--- src/rtl/bitserial_addsub_ctrl_pkg.sv ---
// Shared types and constants for the bit-serial add/subtract engine.
package bitserial_addsub_ctrl_pkg;

  typedef enum logic [1:0] {
    IDLE = 2'd0,
    CALC = 2'd1,
    DONE = 2'd2
  } state_t;

  localparam logic OP_ADD = 1'b0;
  localparam logic OP_SUB = 1'b1;

endpackage

--- src/rtl/bitserial_addsub_ctrl_if.sv ---
// Request/result bus of the bit-serial add/subtract engine.
// Both sides use valid/ready: a transfer happens on a rising edge where valid
// and ready are both high; valid, once raised, holds its payload stable until
// that transfer.
interface bitserial_addsub_ctrl_if #(
  parameter int WIDTH = 8
);
  logic             req_valid_i;
  logic             req_ready_o;
  logic [WIDTH-1:0] a_i;
  logic [WIDTH-1:0] b_i;
  logic             sub_i;
  logic             res_valid_o;
  logic             res_ready_i;
  logic [WIDTH-1:0] sum_o;
  logic             carry_o;
  logic             overflow_o;
  logic             busy_o;

  modport slave (
    input  req_valid_i, a_i, b_i, sub_i, res_ready_i,
    output req_ready_o, res_valid_o, sum_o, carry_o, overflow_o, busy_o
  );

  modport master (
    output req_valid_i, a_i, b_i, sub_i, res_ready_i,
    input  req_ready_o, res_valid_o, sum_o, carry_o, overflow_o, busy_o
  );
endinterface

--- src/rtl/bitserial_addsub_ctrl_fulladder.sv ---
// Single-bit full adder, time-shared by the serial engine.
module bitserial_addsub_ctrl_fulladder (
  input  logic a_i,
  input  logic b_i,
  input  logic carry_i,
  output logic sum_o,
  output logic carry_o
);
  assign sum_o   = a_i ^ b_i ^ carry_i;
  assign carry_o = (a_i & b_i) | (carry_i & (a_i ^ b_i));
endmodule

--- src/rtl/bitserial_addsub_ctrl.sv ---
// Bit-serial add/subtract: one full adder stepped LSB-first over WIDTH cycles.
// Subtraction is A + ~B + 1, so carry_o=1 means no borrow.
module bitserial_addsub_ctrl
  import bitserial_addsub_ctrl_pkg::*;
#(
  parameter int WIDTH = 8
) (
  input  logic                     clk_i,
  input  logic                     arstn_i,
  bitserial_addsub_ctrl_if.slave   bus,
  output state_t                   state_o
);
  localparam int CNT_W = (WIDTH > 2) ? $clog2(WIDTH) : 1;

  state_t             state_q, state_d;
  logic [WIDTH-1:0]   a_q, a_d;
  logic [WIDTH-1:0]   b_q, b_d;
  logic [WIDTH-1:0]   sum_q, sum_d;
  logic [CNT_W-1:0]   cnt_q, cnt_d;
  logic               cy_q, cy_d;
  logic               carry_q, carry_d;
  logic               ovf_q, ovf_d;
  logic               res_valid_q, res_valid_d;
  logic               fa_sum, fa_carry;

  bitserial_addsub_ctrl_fulladder u_fa (
    .a_i     (a_q[0]),
    .b_i     (b_q[0]),
    .carry_i (cy_q),
    .sum_o   (fa_sum),
    .carry_o (fa_carry)
  );

  always_ff @(posedge clk_i or negedge arstn_i) begin
    if (!arstn_i) begin
      state_q     <= IDLE;
      a_q         <= '0;
      b_q         <= '0;
      sum_q       <= '0;
      cnt_q       <= '0;
      cy_q        <= 1'b0;
      carry_q     <= 1'b0;
      ovf_q       <= 1'b0;
      res_valid_q <= 1'b0;
    end else begin
      state_q     <= state_d;
      a_q         <= a_d;
      b_q         <= b_d;
      sum_q       <= sum_d;
      cnt_q       <= cnt_d;
      cy_q        <= cy_d;
      carry_q     <= carry_d;
      ovf_q       <= ovf_d;
      res_valid_q <= res_valid_d;
    end
  end

  always_comb begin
    state_d     = state_q;
    a_d         = a_q;
    b_d         = b_q;
    sum_d       = sum_q;
    cnt_d       = cnt_q;
    cy_d        = cy_q;
    carry_d     = carry_q;
    ovf_d       = ovf_q;
    res_valid_d = 1'b0;
    unique case (state_q)
      IDLE: begin
        if (bus.req_valid_i) begin
          a_d     = bus.a_i;
          b_d     = bus.b_i ^ {WIDTH{bus.sub_i == OP_SUB}};
          cy_d    = bus.sub_i;
          cnt_d   = '0;
          state_d = CALC;
        end
      end
      CALC: begin
        sum_d = {fa_sum, sum_q[WIDTH-1:1]};
        a_d   = a_q >> 1;
        b_d   = b_q >> 1;
        cy_d  = fa_carry;
        if (cnt_q == CNT_W'(WIDTH - 1)) begin
          // cy_q here is the carry into the MSB, fa_carry the carry out of it
          carry_d = fa_carry;
          ovf_d   = cy_q ^ fa_carry;
          state_d = DONE;
        end else begin
          cnt_d = cnt_q + CNT_W'(1);
        end
      end
      DONE: begin
        // result valid is registered, so it rises one edge after entering DONE
        if (res_valid_q && bus.res_ready_i) begin
          state_d = IDLE;
        end else begin
          res_valid_d = 1'b1;
        end
      end
      default: state_d = IDLE;
    endcase
  end

  assign bus.req_ready_o = (state_q == IDLE);
  assign bus.res_valid_o = res_valid_q;
  assign bus.busy_o      = (state_q != IDLE);
  assign bus.sum_o       = sum_q;
  assign bus.carry_o     = carry_q;
  assign bus.overflow_o  = ovf_q;
  assign state_o         = state_q;

endmodule

--- src/flat_wrapper.sv ---
// flat-port wrapper written by rule: the top's interface ports become plain ports
module bitserial_addsub_ctrl_flat import bitserial_addsub_ctrl_pkg::*;
#(
  parameter int WIDTH = 8
)
  (clk_i, arstn_i, state_o, bus_req_valid_i, bus_a_i, bus_b_i, bus_sub_i, bus_res_ready_i, bus_req_ready_o, bus_res_valid_o, bus_sum_o, bus_carry_o, bus_overflow_o, bus_busy_o);
  bitserial_addsub_ctrl_if #(.WIDTH(WIDTH)) bus_i ();
  input  logic clk_i;
  input  logic arstn_i;
  output state_t state_o;
  input wire logic [$bits(bus_i.req_valid_i)-1:0] bus_req_valid_i;
  input wire logic [$bits(bus_i.a_i)-1:0] bus_a_i;
  input wire logic [$bits(bus_i.b_i)-1:0] bus_b_i;
  input wire logic [$bits(bus_i.sub_i)-1:0] bus_sub_i;
  input wire logic [$bits(bus_i.res_ready_i)-1:0] bus_res_ready_i;
  output wire logic [$bits(bus_i.req_ready_o)-1:0] bus_req_ready_o;
  output wire logic [$bits(bus_i.res_valid_o)-1:0] bus_res_valid_o;
  output wire logic [$bits(bus_i.sum_o)-1:0] bus_sum_o;
  output wire logic [$bits(bus_i.carry_o)-1:0] bus_carry_o;
  output wire logic [$bits(bus_i.overflow_o)-1:0] bus_overflow_o;
  output wire logic [$bits(bus_i.busy_o)-1:0] bus_busy_o;
  assign bus_i.req_valid_i = bus_req_valid_i;
  assign bus_i.a_i = bus_a_i;
  assign bus_i.b_i = bus_b_i;
  assign bus_i.sub_i = bus_sub_i;
  assign bus_i.res_ready_i = bus_res_ready_i;
  assign bus_req_ready_o = bus_i.req_ready_o;
  assign bus_res_valid_o = bus_i.res_valid_o;
  assign bus_sum_o = bus_i.sum_o;
  assign bus_carry_o = bus_i.carry_o;
  assign bus_overflow_o = bus_i.overflow_o;
  assign bus_busy_o = bus_i.busy_o;
  bitserial_addsub_ctrl #(.WIDTH(WIDTH)) u_core (.clk_i(clk_i), .arstn_i(arstn_i), .bus(bus_i), .state_o(state_o));
endmodule
--- config.mk ---
export PLATFORM = asap7
export DESIGN_NAME = bitserial_addsub_ctrl_flat
export DESIGN_NICKNAME = d
export VERILOG_FILES = /design/src/rtl/bitserial_addsub_ctrl_pkg.sv /design/src/rtl/bitserial_addsub_ctrl_if.sv /design/src/rtl/bitserial_addsub_ctrl_fulladder.sv /design/src/rtl/bitserial_addsub_ctrl.sv /design/src/flat_wrapper.sv
export SDC_FILE = /design/constraint.sdc
export NUM_CORES = 1
export LEC_CHECK = 0
export ABC_AREA = 1
export BUFFER_PORTS_ARGS = -buffer_cell BUFx4_ASAP7_75t_R
export CORE_AREA = 1 1 14.6 8.1
export CORNER = TC
export CTS_CLUSTER_SIZE = 8
export DETAILED_ROUTE_END_ITERATION = 10
export DIE_AREA = 0 0 15.6 9.1
export PLACE_DENSITY_LB_ADDON = 0.2
export RECOVER_POWER = 50
export SLEW_MARGIN = 40
export SYNTH_ARGS = -nofsm -noshare
export SYNTH_HDL_FRONTEND = slang
export SYNTH_HIERARCHICAL = 1
export SYNTH_MINIMUM_KEEP_SIZE = 0
export SYNTH_SLANG_ARGS = --single-unit
--- constraint.sdc ---
# times in ps, capacitances in fF
create_clock -name clk_i -period 270 [get_ports clk_i]
set_input_delay 54 -clock clk_i [delete_from_list [all_inputs] [get_ports clk_i]]
set_output_delay 54 -clock clk_i [all_outputs]
set_load 2 [all_outputs]
Yosys cells after proc, flatten, opt, wreduce, memory -nomap -nowiden
Index checks and enable logic that the tools add are counted.
{ "op_classes": {"addsub": 1, "n_mul": 0, "n_div": 0, "magnitude_cmp": 0, "n_eq_ne": 7, "shift": 0, "mux": 15, "bitwise": 7, "reduce_logical": 8} }
{ "ops": {"columns": ["op", "count"], "rows": [
  ["$pmux W8 S2", 2],
  ["$mux W8", 2],
  ["$xor A8 B8 Y8", 1],
  ["$mux W2", 3],
  ["$mux W3", 2],
  ["$pmux W2 S3", 1],
  ["$pmux W3 S2", 1],
  ["$reduce_and A3 Y1", 2],
  ["$ne A2 B1 Y1 const B", 2],
  ["$ne A2 B2 Y1 const B", 2],
  ["$reduce_and A2 Y1", 2],
  ["$reduce_bool A2 Y1", 2],
  ["$add A3 B1 Y3 const B", 1],
  ["$eq A3 B3 Y1 const B", 1],
  ["$mux W1", 3],
  ["$xor A1 B1 Y1", 3],
  ["$and A1 B1 Y1", 2],
  ["$eq A2 B1 Y1 const B", 1],
  ["$eq A2 B2 Y1 const B", 1],
  ["$logic_not A2 Y1", 1],
  ["$pmux W1 S2", 1],
  ["$logic_and A1 B1 Y1", 1],
  ["$or A1 B1 Y1", 1]
]} }
{ "totals": {"regBits": 33, "latch_bits": 0, "mem_bits_rw": 0, "mem_bits_ro": 0, "input_bits": 21, "output_inout_bits": 15, "wordCells": 47, "n_memories": 0} }

Depth between registers and ports, before layout
Gate-level depths: netlist (run 1).
{ "depth": {"ltp_word": 4, "depth_mapped": 6, "mapped_depth_nobuf": 6} }

Cells and area by module
The synthesis (run 1) kept the hierarchy.
{ "by_module_without_submodules": {"columns": ["module", "n_inst", "cells_per_inst", "area_each_um2", "seq_area_each_um2"], "rows": [
  ["bitserial_addsub_ctrl", 1, 186, 26.769, 12.510],
  ["bitserial_addsub_ctrl_fulladder", 1, 3, 0.350, 0.000]
]} }

Worst setup path before layout (run 1)
OpenSTA, ideal clock, no wires.
{ "synth_timing": {"kind": "flip-flop to flip-flop", "from": "register u_core.cy_q", "to": "register u_core.ovf_q, in the netlist u_core/bus.overflow_o", "setup_time_ps": 22.7, "arrival_ps": 192.7, "required_ps": 247.3, "path_slack_ps": 54.7, "stages_incl_launch_ff": 7, "path_buffers": 0, "period_less_slack_ps": 215.3, "cell_sequence": "DFFASRHQNx1 INVx1 FAx1 INVx3 XOR2x2 OR3x1 NAND2x1"} }
{ "synth_between": {"elab_chain_len": 3} }
{ "synth_rtl": {"columns": ["item", "line_no", "source"], "rows": [
  ["start: declaration", "bitserial_addsub_ctrl.sv:20", "logic cy_q, cy_d;"],
  ["start signal: assignment", "bitserial_addsub_ctrl.sv:51", "cy_q <= cy_d;"],
  ["$and A1 B1 Y1", "bitserial_addsub_ctrl_fulladder.sv:10", "assign carry_o = (a_i & b_i) | (carry_i & (a_i ^ b_i));"],
  ["$or A1 B1 Y1", "bitserial_addsub_ctrl_fulladder.sv:10", null],
  ["named net u_core.fa_carry", "bitserial_addsub_ctrl.sv:24", "logic fa_sum, fa_carry;"],
  ["$xor A1 B1 Y1", "bitserial_addsub_ctrl.sv:86", "ovf_d = cy_q ^ fa_carry;"],
  ["end signal: assignment", "bitserial_addsub_ctrl.sv:53", "ovf_q <= ovf_d;"],
  ["end: declaration", "bitserial_addsub_ctrl.sv:22", "logic ovf_q, ovf_d;"]
]} }
The timed path passes the listed nets, and every way through them passes these cells.
A chain may end at the register's enable or synchronous reset.

Worst setup path after layout (run 1)
{ "layout_timing": {"from": "register u_core.state_q[0], in the netlist u_core/state_o[0]", "to": "output port bus_busy_o"} }
{ "layout_between": {"elab_chain_len": 1} }
{ "layout_rtl": {"columns": ["item", "line_no", "source"], "rows": [
  ["start: declaration", "bitserial_addsub_ctrl.sv:15", "state_t state_q, state_d;"],
  ["start signal: assignment", "bitserial_addsub_ctrl.sv:46", "state_q <= state_d;"],
  ["$reduce_bool A2 Y1", "bitserial_addsub_ctrl.sv:106", "assign bus.busy_o = (state_q != IDLE);"],
  ["end: declaration", "flat_wrapper.sv:21", "output wire logic [$bits(bus_i.busy_o)-1:0] bus_busy_o;"]
]} }
Every way passes these cells.

==> summary by stage, run 1 <==
Worst setup path
Data arrives at the worst endpoint at 210 ps. The nature of the critical path startpoint is a register. For this design, the slowest cell found on the critical path is DFFASRHQNx1_ASAP7_75t_R. The delay contributed by the slowest stage of the critical path is 68 ps. At the worst endpoint, the required time is 216 ps. The kind of capture point of the worst setup path is an output port. In this design, the largest share of critical-path delay is due to flip-flops. The type of the worst setup path is register to output port. Walking the worst path, the cells encountered are BUFx3 > AND2x2 > INVx1 > BUFx4. The sum of buffers and inverters on the critical path is 3. The maximum fanout along the worst path is 4.

Timing
The clock period minus final worst setup slack is 264 ps. Setup repair after global routing left no endpoint under its margin. Of the available clock period, the critical path in the final layout requires 97.7%. The worst hold margin is 20.7 ps. The final-report hold violation count was 0. The number of max-slew violations in the final report is 0.

Setup total negative slack on the finished layout was measured at 0 ps. Setup violations remaining at the end of the flow were counted as 0. The largest clock skew in the final design is 3.29 ps. The transition time at the pin with the least slew margin is 149 ps.

The worst slew margin relative to its limit is 53.4%. The fmax is 3790 MHz.

GRT
The aggregate global-route resource usage is 4.72%. The global-route wire length before repair is between 800 and 900 um. The pin count of the biggest net entering global routing is 34. The total congestion overflow is 0.

The via count of the first global-routing pass is 1642.

Detailed routing
The pre-antenna-repair detailed-routing pass consisted of 2 iterations. For this block, the initial DRC count from the detailed router was 39. The vias after detailed routing is 1770. The remaining routing DRC violations is 0. The average detailed-routed wire length per instance is 1.58 um.

Using the TritonRoute via totals, the vias-per-cell ratio works out to 5.62. Wires add up to 498 um. Once detail routing completed, the nets flagged for antenna violations numbered 0.

Layout
In the final layout, the share of cells above drive strength 1 is between 30% and 40%. The number of nets in the finished design is between 200 and 300. The number of inserted filler cells in the final layout is slightly below 500. The footprint of the flip-flops and latches is 12.5 sq um. The total inserted antenna cells is 0.

Leaving out fill and tap cells, the most frequent cells in the layout are BUFx4_ASAP7_75t_R, DFFASRHQNx1_ASAP7_75t_R, TIEHIx1_ASAP7_75t_R. The library cell used most frequently in the layout, excluding fill and tap cells, is BUFx4_ASAP7_75t_R. The finished cells cover 34.1 sq um.

The area growth from synthesis to layout is 25.9%. The multi-input combinational cell area is 11.7 sq um.

Power
Cell internal power was estimated by the tool at 534 uW. In this run, flip-flops and latches consume ~30% of the power. IR analysis of the VDD net gives a maximum drop of about 0.0067 V. In this run switching power makes up 43.2% of total power. The leakage power summed over all cells is 0.0233 uW. In this run the power density over the cells is ~28000 nW/um^2.

Combinational logic is responsible for approximately 60% of the overall power. The clock group share of total power is 11.1%. Summed over all nets, the switching power comes to between 400 and 500 uW.

CTS
The clock tree synthesis step divided the H-tree into 2 levels. The root cell of the clock tree is BUFx4_ASAP7_75t_R. The CTS sink count is 33.

The worst-skew pair later-pin latency is 56 ps. The hold-fix buffer count after cts is 0. The number of clock buffers added by TritonCTS is 5. TritonCTS built the clock tree. In this run the deepest clock path goes through 2 buffers. The clock-pin slew on the worst setup and hold paths is 22 ps.

Run
The tool flagged a number of max-cap violations equal to 0.

Floorplan
The full die area is 142 sq um. The overall die width is about 16 um. The core footprint is 95.1 sq um. 36 I/O pins were placed. The initial utilization of the core area, before any placement, comes to 28.5%. Row generation in the floorplan step produced 26 rows. The chip height is 9.10 um.

Yosys
The post-synth design cell area is 27.1 sq um. The cell taking the most area after synthesis is DFFASRHQNx1_ASAP7_75t_R. Of the synthesized area, sequential elements account for 46.1%.

The synthesized netlist contains 24 unique library cells. The total of flip-flops plus latches after synthesis is 33. Ranked by total cell area, the synthesized netlist is headed by DFFASRHQNx1_ASAP7_75t_R, OAI21x1_ASAP7_75t_R, NAND2x1_ASAP7_75t_R. After technology mapping, the gate count stands at approximately 190. Each instance of the synthesized netlist takes up on average 0.143 sq um.

The Yosys warning count is 34. After synthesis, the largest area contributor takes up between 40% and 50% of total cell area.

Placement
The final estimated routing congestion in global placement is 0.509. During placement, the flow inserted port buffers numbering 35. The HPWL after detailed placement is 369 um. The placed standard-cell area is ~33 sq um.

Hold path
The class of the most critical hold timing path is input pin to asynchronous set/reset pin.

Outcome
The run finished with clean final reports.
[final timing paths]
path	startpoint	to	slack, ps	depth (start not counted)
max reg2reg	u_core/state_o[0]$_DFFE_PN0P_	u_core/a_q[1]$_DFFE_PN0P_	35	6
min	arstn_i	u_core/bus.sum_o[0]$_DFFE_PN0P_	21	1
max	u_core/state_o[0]$_DFFE_PN0P_	bus_busy_o	6	4
max in group asynchronous	arstn_i	u_core/bus.res_valid_o$_DFF_PN0_	217	1
min reg2reg	u_core/bus.carry_o$_DFFE_PN0P_	u_core/bus.carry_o$_DFFE_PN0P_	58	1
min in group clk_i	bus_a_i[7]	u_core/a_q[7]$_DFFE_PN0P_	25	2
[sequential cells by signal, indices dropped and copies added, names as in the netlist]
signal,flops
u_core/bus.res_valid_o,1
u_core/cnt_q,3
u_core/b_q,8
u_core/bus.overflow_o,1
u_core/a_q,8
u_core/bus.carry_o,1
u_core/cy_q,1
u_core/bus.sum_o,8
u_core/state_o,2
[metal layers]
metal / global-route usage, % / wire, um / vias up
M1: - / - / 693
M2: 12.2 / 255 / 985
M3: 7.11 / 186 / 72
M4: 2.61 / 41 / 20
M5: 1.33 / 14 / 0
M6: 0 / 0 / 0
M7: 0 / 0 / -
[per-stage QoR]
stage	utilization, %	total power, uW	setup WS (ps)	instances
final	35.9	940	6.21	315
after global routing	35.9	986	0.121	315
after CTS	35.7	947	3.19	313
after detailed placement	34.6	836	41.8	303
after global placement	34.6	837	41.3	303
after floorplan	-	753	54.7	221
[repair_timing]
item	CTS	global route
gates cloned	0	0
endpoints found under the setup margin	3	2
hold endpoints to repair	0	0
gates resized for setup	0	0
setup buffers	2	2
[power by group through the flow]
stage	sequential [uW]	clock [uW]	combinational [uW]
final	286	104	550
after global routing	290	111	585
after CTS	286	108	553
after detailed placement	291	0	546
after global placement	292	0	545
after floorplan	285	0	468
[cells in the mapped netlist, drive strengths merged]
master / n
NOR2: 13
AO22: 2
NAND2: 20
AND2: 8
AND3: 8
FA: 1
OR3: 2
BUF: 11
AO21: 9
OR2: 2
TIEHI: 1
AOI21: 10
OAI21: 26
DFFASRHQN: 33
XOR2: 9
OA211: 1
INV: 33
[worst register-to-register path, delay by kind of cell (launching register included)]
kind	cells	stage delay [ps]
simple gates	1	36
buf+inv	3	81
compound gates	2	31
flops	1	68
[cell type report]
class / instances / share of cell area (%)
Inverter: 33 / 4.61
Timing Repair Buffer: 45 / 13.2
Clock buffer: 6 / 2.09
Tie cell: 33 / 4.23
Tap cell: 52 / 4.44
Clock inverter: 2 / 0.427
Multi-Input combinational cell: 111 / 34.3
Sequential cell: 33 / 36.7
[kinds of logic after synthesis]
group / Yosys count / share of synthesized area, %
other: 1 / 0.161
XOR/XNOR: 9 / 5.32
AO/OA/AOI/OAI: 48 / 19.8
flip-flops: 33 / 46.1
buffers and inverters: 44 / 10.5
AND/OR/NAND/NOR: 53 / 17.3
adder cells (fa/ha/maj): 1 / 0.753
(Power assumes the default switching activity.)
==> run 2, diff against run 1 <==
--- a/config.mk
+++ b/config.mk
@@ -12,7 +12,7 @@
 export CTS_CLUSTER_SIZE = 8
 export DETAILED_ROUTE_END_ITERATION = 10
 export DIE_AREA = 0 0 15.6 9.1
-export PLACE_DENSITY_LB_ADDON = 0.2
+export PLACE_DENSITY = 0.51
 export RECOVER_POWER = 50
 export SLEW_MARGIN = 40
 export SYNTH_ARGS = -nofsm -noshare
==> run 2 against run 1 <==
  * Clock power about the same
  * First-iteration DRC count decreased by 15%
  * Clock skew fell by 0.13 ps
  * Wire length is 3.0% higher
  * Cell area fell by 0.47%
  * Critical endpoint is now state_o[0]
  * Largest power group unchanged
==> summary by stage, run 2 (synthesis gave the netlist of run 1 again) <==
Placement
The half-perimeter wire length after placement was 374 um (was 369 um). The final estimated routing congestion in global placement is 0.493 (was 0.509). The instance count after placement with tap cells included came to 302 (was 303).

The number of I/O port buffers was 35 (unchanged).

Timing
The fmax is 3960 MHz (was 3790 MHz). The transition time at the pin with the least slew margin was 152 ps (was 149 ps). The total of endpoints with negative setup slack in the final report is 0 (unchanged). The setup TNS after final layout was 0 ps (unchanged).

The number of max-slew violations in the final report is 0 (unchanged). Setup repair after global routing missed its margin: no (unchanged). The share of the clock period used by the worst path came to 93.6% (was 97.7%). The clock period minus final worst setup slack is 253 ps (was 264 ps). The final-report hold violation count is 0 (unchanged).

The largest clock skew in the final design is 3.16 ps (was 3.29 ps). The worst slew margin relative to its limit is 52.4% (was 53.4%).

Detailed routing
The amount of wire on M4 after detailed routing is 36 um (was 41 um). The detailed-routed wire length on M3 is 189 um (was 186 um). The detailed-route wire length is 513 um (was 498 um). The M2 wire length is 273 um (was 255 um). The number of DRC markers in iteration 0 is 33 (was 39). The detailed-route vias per instance is 5.61 (was 5.62).

The count of antenna-violating nets left after detailed routing is 0 (unchanged). The first-pass detailed-route iteration total is 3 (was 2). The vias after detailed routing came to 1749 (was 1770). The remaining routing DRC violations is 0 (unchanged). The average detailed-routed wire length per instance is 1.64 um (was 1.58 um).

GRT
The pin count of the biggest net entering global routing is 34 (unchanged). The total congestion overflow is 0 (unchanged). The via count of the first global-routing pass is 1698 (was 1642). The global-route wire length before repair came to 843 um (was 813 um). The aggregate global-route resource usage was 4.90% (was 4.72%).

CTS
The root cell of the clock tree was BUFx4_ASAP7_75t_R (unchanged). The hold-fix buffer count after cts is 0 (unchanged). The number of buffers on the longest clock path is 2 (unchanged). The clock-pin slew on the worst setup and hold paths is 22 ps (about the same). The clock tree from TritonCTS is done (unchanged). The number of buffers created by CTS is 5 (unchanged). The level count of the clock H-tree is 2 (unchanged).

The CTS sink count was 33 (unchanged). The worst-skew pair later-pin latency is 55 ps (was 56 ps).

Worst setup path
The nature of the critical path startpoint is a register (unchanged). The type of the worst setup path is register to output port (unchanged). The maximum fanout along the worst path is 9 (was 4). The endpoint required time on the critical path is 216 ps (about the same). The startpoint of the lowest-slack register-to-register path was u_core/state_o[1]$_DFFE_PN0P_ (was u_core/state_o[0]$_DFFE_PN0P_).

The data arrival time of the critical path is 199 ps (was 210 ps). The kind of capture point of the worst setup path is an output port (unchanged). The worst setup path startpoint is u_core/state_o[0]$_DFFE_PN0P_ (unchanged). The internal reg-to-reg setup slack was 34 ps (was 35 ps).

Power
The leakage power summed over all cells is 0.0232 uW (was 0.0233 uW). The total power after layout was 937 uW (was 940 uW). The peak supply drop came to 0.00555 V (was 0.00675 V). The power per standard cell area came to 27600 nW/um^2 (was 27500 nW/um^2).

Layout
The total inserted antenna cells is 0 (unchanged). The post-synthesis to final-layout area growth is 25.3% (was 25.9%). The final core utilization is 35.7% (was 35.9%). The final cell count without fillers is 312 (was 315). The leading cell type in the layout, fill and taps excluded is BUFx4_ASAP7_75t_R (unchanged).

The number of inserted filler cells in the final layout is 478 (was 493). The share of post-route cells with drive strength above 1 was 29.2% (was 30.4%). Leading cell types in the layout, fill and taps excluded: BUFx4_ASAP7_75t_R, DFFASRHQNx1_ASAP7_75t_R, TIEHIx1_ASAP7_75t_R (unchanged). The number of nets in the finished design is 281 (was 284).

Run
The number of maximum-capacitance violations was 0 (unchanged).

Floorplan
The count of pins on the block boundary is 36 (unchanged). The overall die width is 15.6 um (unchanged). The core footprint came to 95.1 sq um (unchanged). The full die area is 142 sq um (unchanged). The chip height came to 9.10 um (unchanged). The starting utilization of the core area is 28.5% (unchanged). The number of rows in the core area is 26 (unchanged).

Outcome
Run status: finished clean (unchanged).

Hold path
The class of the most critical hold timing path is input pin to asynchronous set/reset pin (unchanged).
-- run 2: cell count changes in the layout (fill, tap and decap cells not counted) --
cell	previous run	this run
AND2x2_ASAP7_75t_R	8	7
BUFx6f_ASAP7_75t_R	2	3
BUFx2_ASAP7_75t_R	2	1
BUFx3_ASAP7_75t_R	7	4
AND2x4_ASAP7_75t_R	0	1
INVx3_ASAP7_75t_R	5	4
INVx1_ASAP7_75t_R	27	28
-- run 2: critical path, cell delays in order, from the launching register on --
cell                     delay, ps
DFFASRHQNx1_ASAP7_75t_R         76
INVx2_ASAP7_75t_R               31
BUFx4_ASAP7_75t_R               35
-- run 2: per-stage QoR --
| step | setup slack, ps | area (sq um) | hold WS (ps) |
|---|---|---|---|
| 2_1_floorplan | 54.7 | 28.5 | 32.8 |
| 3_3_place_gp | 47.1 | 32.9 | 57.3 |
| 3_5_place_dp | 41.5 | 32.9 | 58.1 |
| 4_1_cts | 2.34 | 33.9 | 10.3 |
| 5_1_grt | 7.66 | 34.0 | 22.1 |
| 6_report | 17.2 | 34.0 | 22.5 |
-- run 2: path summary, 6_finish.rpt --
path                                              endpoint  depth (start not counted)
setup / recovery                                state_o[0]                          2
hold / removal             u_core/bus.sum_o[3]$_DFFE_PN0P_                          1
setup reg to reg                 u_core/a_q[0]$_DFFE_PN0P_                          6
hold reg to reg             u_core/bus.carry_o$_DFFE_PN0P_                          1
max in group asynchronous      u_core/cnt_q[1]$_DFFE_PN0P_                          1
min in group clk_i               u_core/a_q[7]$_DFFE_PN0P_                          2
-- run 2: cell type report --
type                    count  area, sq um  share of cell area (%)
flip-flops and latches     33         12.5                    36.8
inverters                  33         1.55                    4.55
well taps                  52         1.52                    4.46
multi-input cells         111         11.8                    34.6
tie cells                  33         1.44                    4.25
clock inverters             2        0.146                   0.429
repair buffers             42         4.33                    12.7
clock buffers               6        0.714                    2.10
-- run 2: what timing repair did --
item	in CTS	in global routing
gates resized for setup	2	0
setup buffers	1	1
endpoints found under the setup margin	2	1
-- run 2: metal layers --
layer	GRT usage (%)	up-vias	share of wire [%]
M7	0	-	0
M6	0	0	0
M5	1.33	0	2.5
M4	2.56	18	7.0
M3	7.36	62	37
M2	12.8	982	53
M1	-	687	-
-- run 2: power breakdown --
group	leakage, uW	internal (uW)	switching [uW]
combinational	0.0165	236	309
clock	0.00106	51.9	53.2
sequential	0.00571	243	44.2
==> run 3, diff against run 2 <==
--- a/config.mk
+++ b/config.mk
@@ -17,6 +17,4 @@
 export SLEW_MARGIN = 40
 export SYNTH_ARGS = -nofsm -noshare
 export SYNTH_HDL_FRONTEND = slang
-export SYNTH_HIERARCHICAL = 1
-export SYNTH_MINIMUM_KEEP_SIZE = 0
 export SYNTH_SLANG_ARGS = --single-unit
==> run 3 against run 2 <==
  * Non-clock buffer count down 1
  * Fmax down 2.0%
  * Cell count down 0.64%
  * Synthesized cell count down 0.53%
  * Count of clock-buffer cells in the layout up 2
  * Core utilization down 0.14 points
  * Critical path type unchanged
  * Highest routed layer unchanged
==> summary by stage, run 3 <==
Power
The peak supply drop is 0.00604 V (was 0.00555 V). The power per standard cell area was 27800 nW/um^2 (was 27600 nW/um^2). The leakage power summed over all cells is 0.0230 uW (was 0.0232 uW).

Timing
The worst hold margin is 20.4 ps (was 22.5 ps). The worst slew margin relative to its limit is 50.8% (was 52.4%). The share of the clock period used by the worst path was 95.5% (was 93.6%). The final-report hold violation count is 0 (unchanged). The setup TNS after final layout is 0 ps (unchanged). The largest clock skew in the final design is 3.35 ps (was 3.16 ps). The number of max-slew violations in the final report came to 0 (unchanged). The fmax was 3880 MHz (was 3960 MHz).

The clock period minus final worst setup slack is 258 ps (was 253 ps). The total of endpoints with negative setup slack in the final report is 0 (unchanged). The setup slack after layout is 12.1 ps (was 17.2 ps). The transition time at the pin with the least slew margin is 157 ps (was 152 ps). Setup repair after global routing missed its margin: no (unchanged).

Detailed routing
The average detailed-routed wire length per instance is 1.59 um (was 1.64 um). The detailed-route vias per instance was 5.48 (was 5.61). The vias after detailed routing was 1699 (was 1749). The remaining routing DRC violations was 0 (unchanged).

The first-pass detailed-route iteration total was 3 (unchanged). The detailed-route wire length is 494 um (was 513 um). The number of DRC markers in iteration 0 is 54 (was 33). The count of antenna-violating nets left after detailed routing is 0 (unchanged).

Yosys
The complex-gate fraction of the synthesized area is 19.1% (was 19.8%). The distinct cell type count of the synthesized netlist is 25 (was 24). The fraction of the mapped netlist area in simple logic gates is 18.0% (was 17.3%).

The prevailing post-synth register cell is DFFASRHQNx1_ASAP7_75t_R (unchanged). The xor/xnor share of the synthesized area is 5.35% (was 5.32%). The Yosys warning count is 1 (was 34). The cell taking the most area after synthesis is DFFASRHQNx1_ASAP7_75t_R (unchanged).

The mean instance size in the synthesized netlist came to 0.144 sq um (was 0.143 sq um). The gate count of the mapped netlist is 188 (was 189). The area fraction of the dominant cell type after synthesis is 46.4% (was 46.1%). The fraction of the mapped netlist area in adder cells is 0.756% (was 0.753%). The most used standard cell by instance count after synthesis is DFFASRHQNx1_ASAP7_75t_R (unchanged).

The total of flip-flops plus latches after synthesis is 33 (unchanged). The post-synth design cell area was 27.0 sq um (was 27.1 sq um). The proportion of register bits with asynchronous set or reset after synthesis is 100% (unchanged).

Main area contributors after synthesis: DFFASRHQNx1_ASAP7_75t_R, OAI21x1_ASAP7_75t_R, NAND2x1_ASAP7_75t_R (unchanged). Leading post-synthesis cells by instance count: DFFASRHQNx1_ASAP7_75t_R, INVx1_ASAP7_75t_R, OAI21x1_ASAP7_75t_R (unchanged). The post-synthesis sequential area ratio is 46.4% (was 46.1%).

The dominant combinational cell family by area after synthesis is compound AO/OA/AOI/OAI gates (unchanged).

Floorplan
The starting utilization of the core area is 28.4% (was 28.5%). The core footprint is 95.1 sq um (unchanged). The count of pins on the block boundary was 36 (unchanged). The overall die width is 15.6 um (unchanged).

The number of rows in the core area is 26 (unchanged). The chip height is 9.10 um (unchanged). The full die area was 142 sq um (unchanged).

CTS
The root cell of the clock tree is BUFx4_ASAP7_75t_R (unchanged). The number of buffers created by CTS is 5 (unchanged). The clock tree from TritonCTS is done (unchanged).

The CTS sink count is 33 (unchanged). The clock-pin slew on the worst setup and hold paths was 21 ps (was 22 ps). The worst-skew pair later-pin latency is 55 ps (about the same).

The level count of the clock H-tree is 2 (unchanged). The number of buffers on the longest clock path is 2 (unchanged). The hold-fix buffer count after cts is 0 (unchanged).

Worst setup path
The destination of the critical timing path was bus_busy_o (was state_o[0]). The internal reg-to-reg setup slack is 15 ps (was 34 ps). The maximum fanout along the worst path is 9 (unchanged). The cell count of the worst reg-to-reg path was 5 (was 6). The worst setup path startpoint is u_core.state_o[1]$_DFFE_PN0P_ (was u_core/state_o[0]$_DFFE_PN0P_). The endpoint required time on the critical path is 216 ps (about the same). The data arrival time of the critical path is 204 ps (was 199 ps).

The nature of the critical path startpoint is a register (unchanged). The kind of capture point of the worst setup path was an output port (unchanged). The type of the worst setup path is register to output port (unchanged). The reg-to-reg endpoint is u_core.a_q[6]$_DFFE_PN0P_ (was u_core/a_q[0]$_DFFE_PN0P_).

The startpoint of the lowest-slack register-to-register path is u_core.state_o[0]$_DFFE_PN0P_ (was u_core/state_o[1]$_DFFE_PN0P_).

Layout
The total inserted antenna cells is 0 (unchanged). The final cell count without fillers came to 310 (was 312). The post-synthesis to final-layout area growth came to 25.4% (was 25.3%). Leading cell types in the layout, fill and taps excluded: BUFx4_ASAP7_75t_R, DFFASRHQNx1_ASAP7_75t_R, TIEHIx1_ASAP7_75t_R (unchanged).

The leading cell type in the layout, fill and taps excluded is BUFx4_ASAP7_75t_R (unchanged). The share of post-route cells with drive strength above 1 is 28.3% (was 29.2%). The number of nets in the finished design is 279 (was 281).

GRT
The aggregate global-route resource usage is 4.59% (was 4.90%). The total congestion overflow is 0 (unchanged). The pin count of the biggest net entering global routing is 39 (was 34). The via count of the first global-routing pass came to 1637 (was 1698). The global-route wire length before repair was 786 um (was 843 um).

Placement
The final estimated routing congestion in global placement was 0.512 (was 0.493). The half-perimeter wire length after placement was 352 um (was 374 um). The number of I/O port buffers is 35 (unchanged). The instance count after placement with tap cells included is 299 (was 302). The worst slack at placement is 35.0 ps (was 41.5 ps).

Run
The number of maximum-capacitance violations is 0 (unchanged).

Outcome
Run status: finished clean (unchanged).

Hold path
The class of the most critical hold timing path was input pin to asynchronous set/reset pin (unchanged).
==> run 3: cell families (layout without fill, tap and decap cells) <==
logic type / after synthesis / in the layout
fa+ha+maj: 1 / 1
other cells: 1 / 33
buf+inv: 43 / 81
flops: 33 / 33
simple gates: 55 / 55
xor+xnor: 9 / 9
compound gates: 46 / 46
==> run 3: critical path, cell delays in order, from the launching register on <==
cell	delay (ps)
DFFASRHQNx1_ASAP7_75t_R	62
BUFx3_ASAP7_75t_R	30
AND2x2_ASAP7_75t_R	24
INVx1_ASAP7_75t_R	8
BUFx4_ASAP7_75t_R	24
==> run 3: worst min path at each step <==
stage                                   startpoint                              to
CTS                                        arstn_i       u_core.a_q[5]$_DFFE_PN0P_
global route                            bus_a_i[1]       u_core.a_q[1]$_DFFE_PN0P_
global placement    u_core.bus.carry_o$_DFFE_PN0P_  u_core.bus.carry_o$_DFFE_PN0P_
finish                                     arstn_i       u_core.b_q[4]$_DFFE_PN0P_
floorplan                                  arstn_i       u_core.a_q[0]$_DFFE_PN0P_
detailed placement  u_core.bus.carry_o$_DFFE_PN0P_  u_core.bus.carry_o$_DFFE_PN0P_
==> run 3: layout make-up <==
cell class                      instances  area (sq um)
Fill cell                             464          61.3
Inverter                               32          1.46
Multi-Input combinational cell        111          11.7
Clock buffer                            8          1.06
Timing Repair Buffer                   41          4.17
Tap cell                               52          1.52
Sequential cell                        33          12.5
Tie cell                               33          1.44
==> run 3: stage by stage <==
stage          utilization (%)  total power (uW)  area, sq um
2_1_floorplan                -               749         28.4
3_3_place_gp              34.2               819         32.6
3_5_place_dp              34.2               821         32.6
4_1_cts                   35.5               948         33.7
5_1_grt                   35.6               985         33.8
6_report                  35.6               940         33.8
==> run 3: what timing repair did <==
item | CTS | global route
hold endpoints to repair | 0 | 0
setup buffers | 1 | 2
gates resized for setup | 1 | 0
gates cloned | 0 | 0
endpoints found under the setup margin | 3 | 2
==> run 3: power breakdown <==
group	switching (uW)	total, uW	internal [uW]	leakage [uW]
combinational	301	530	229	0.0159
sequential	43.6	288	244	0.00573
clock	49.2	123	73.5	0.00138
==> run 3: layer usage <==
layer / global-route usage [%] / routed length (um) / vias to the layer above
M7: 0 / 0 / -
M6: 0 / 0 / 0
M5: 1.49 / 20 / 0
M4: 2.56 / 41 / 26
M3: 6.90 / 187 / 55
M2: 11.7 / 245 / 938
M1: - / - / 680
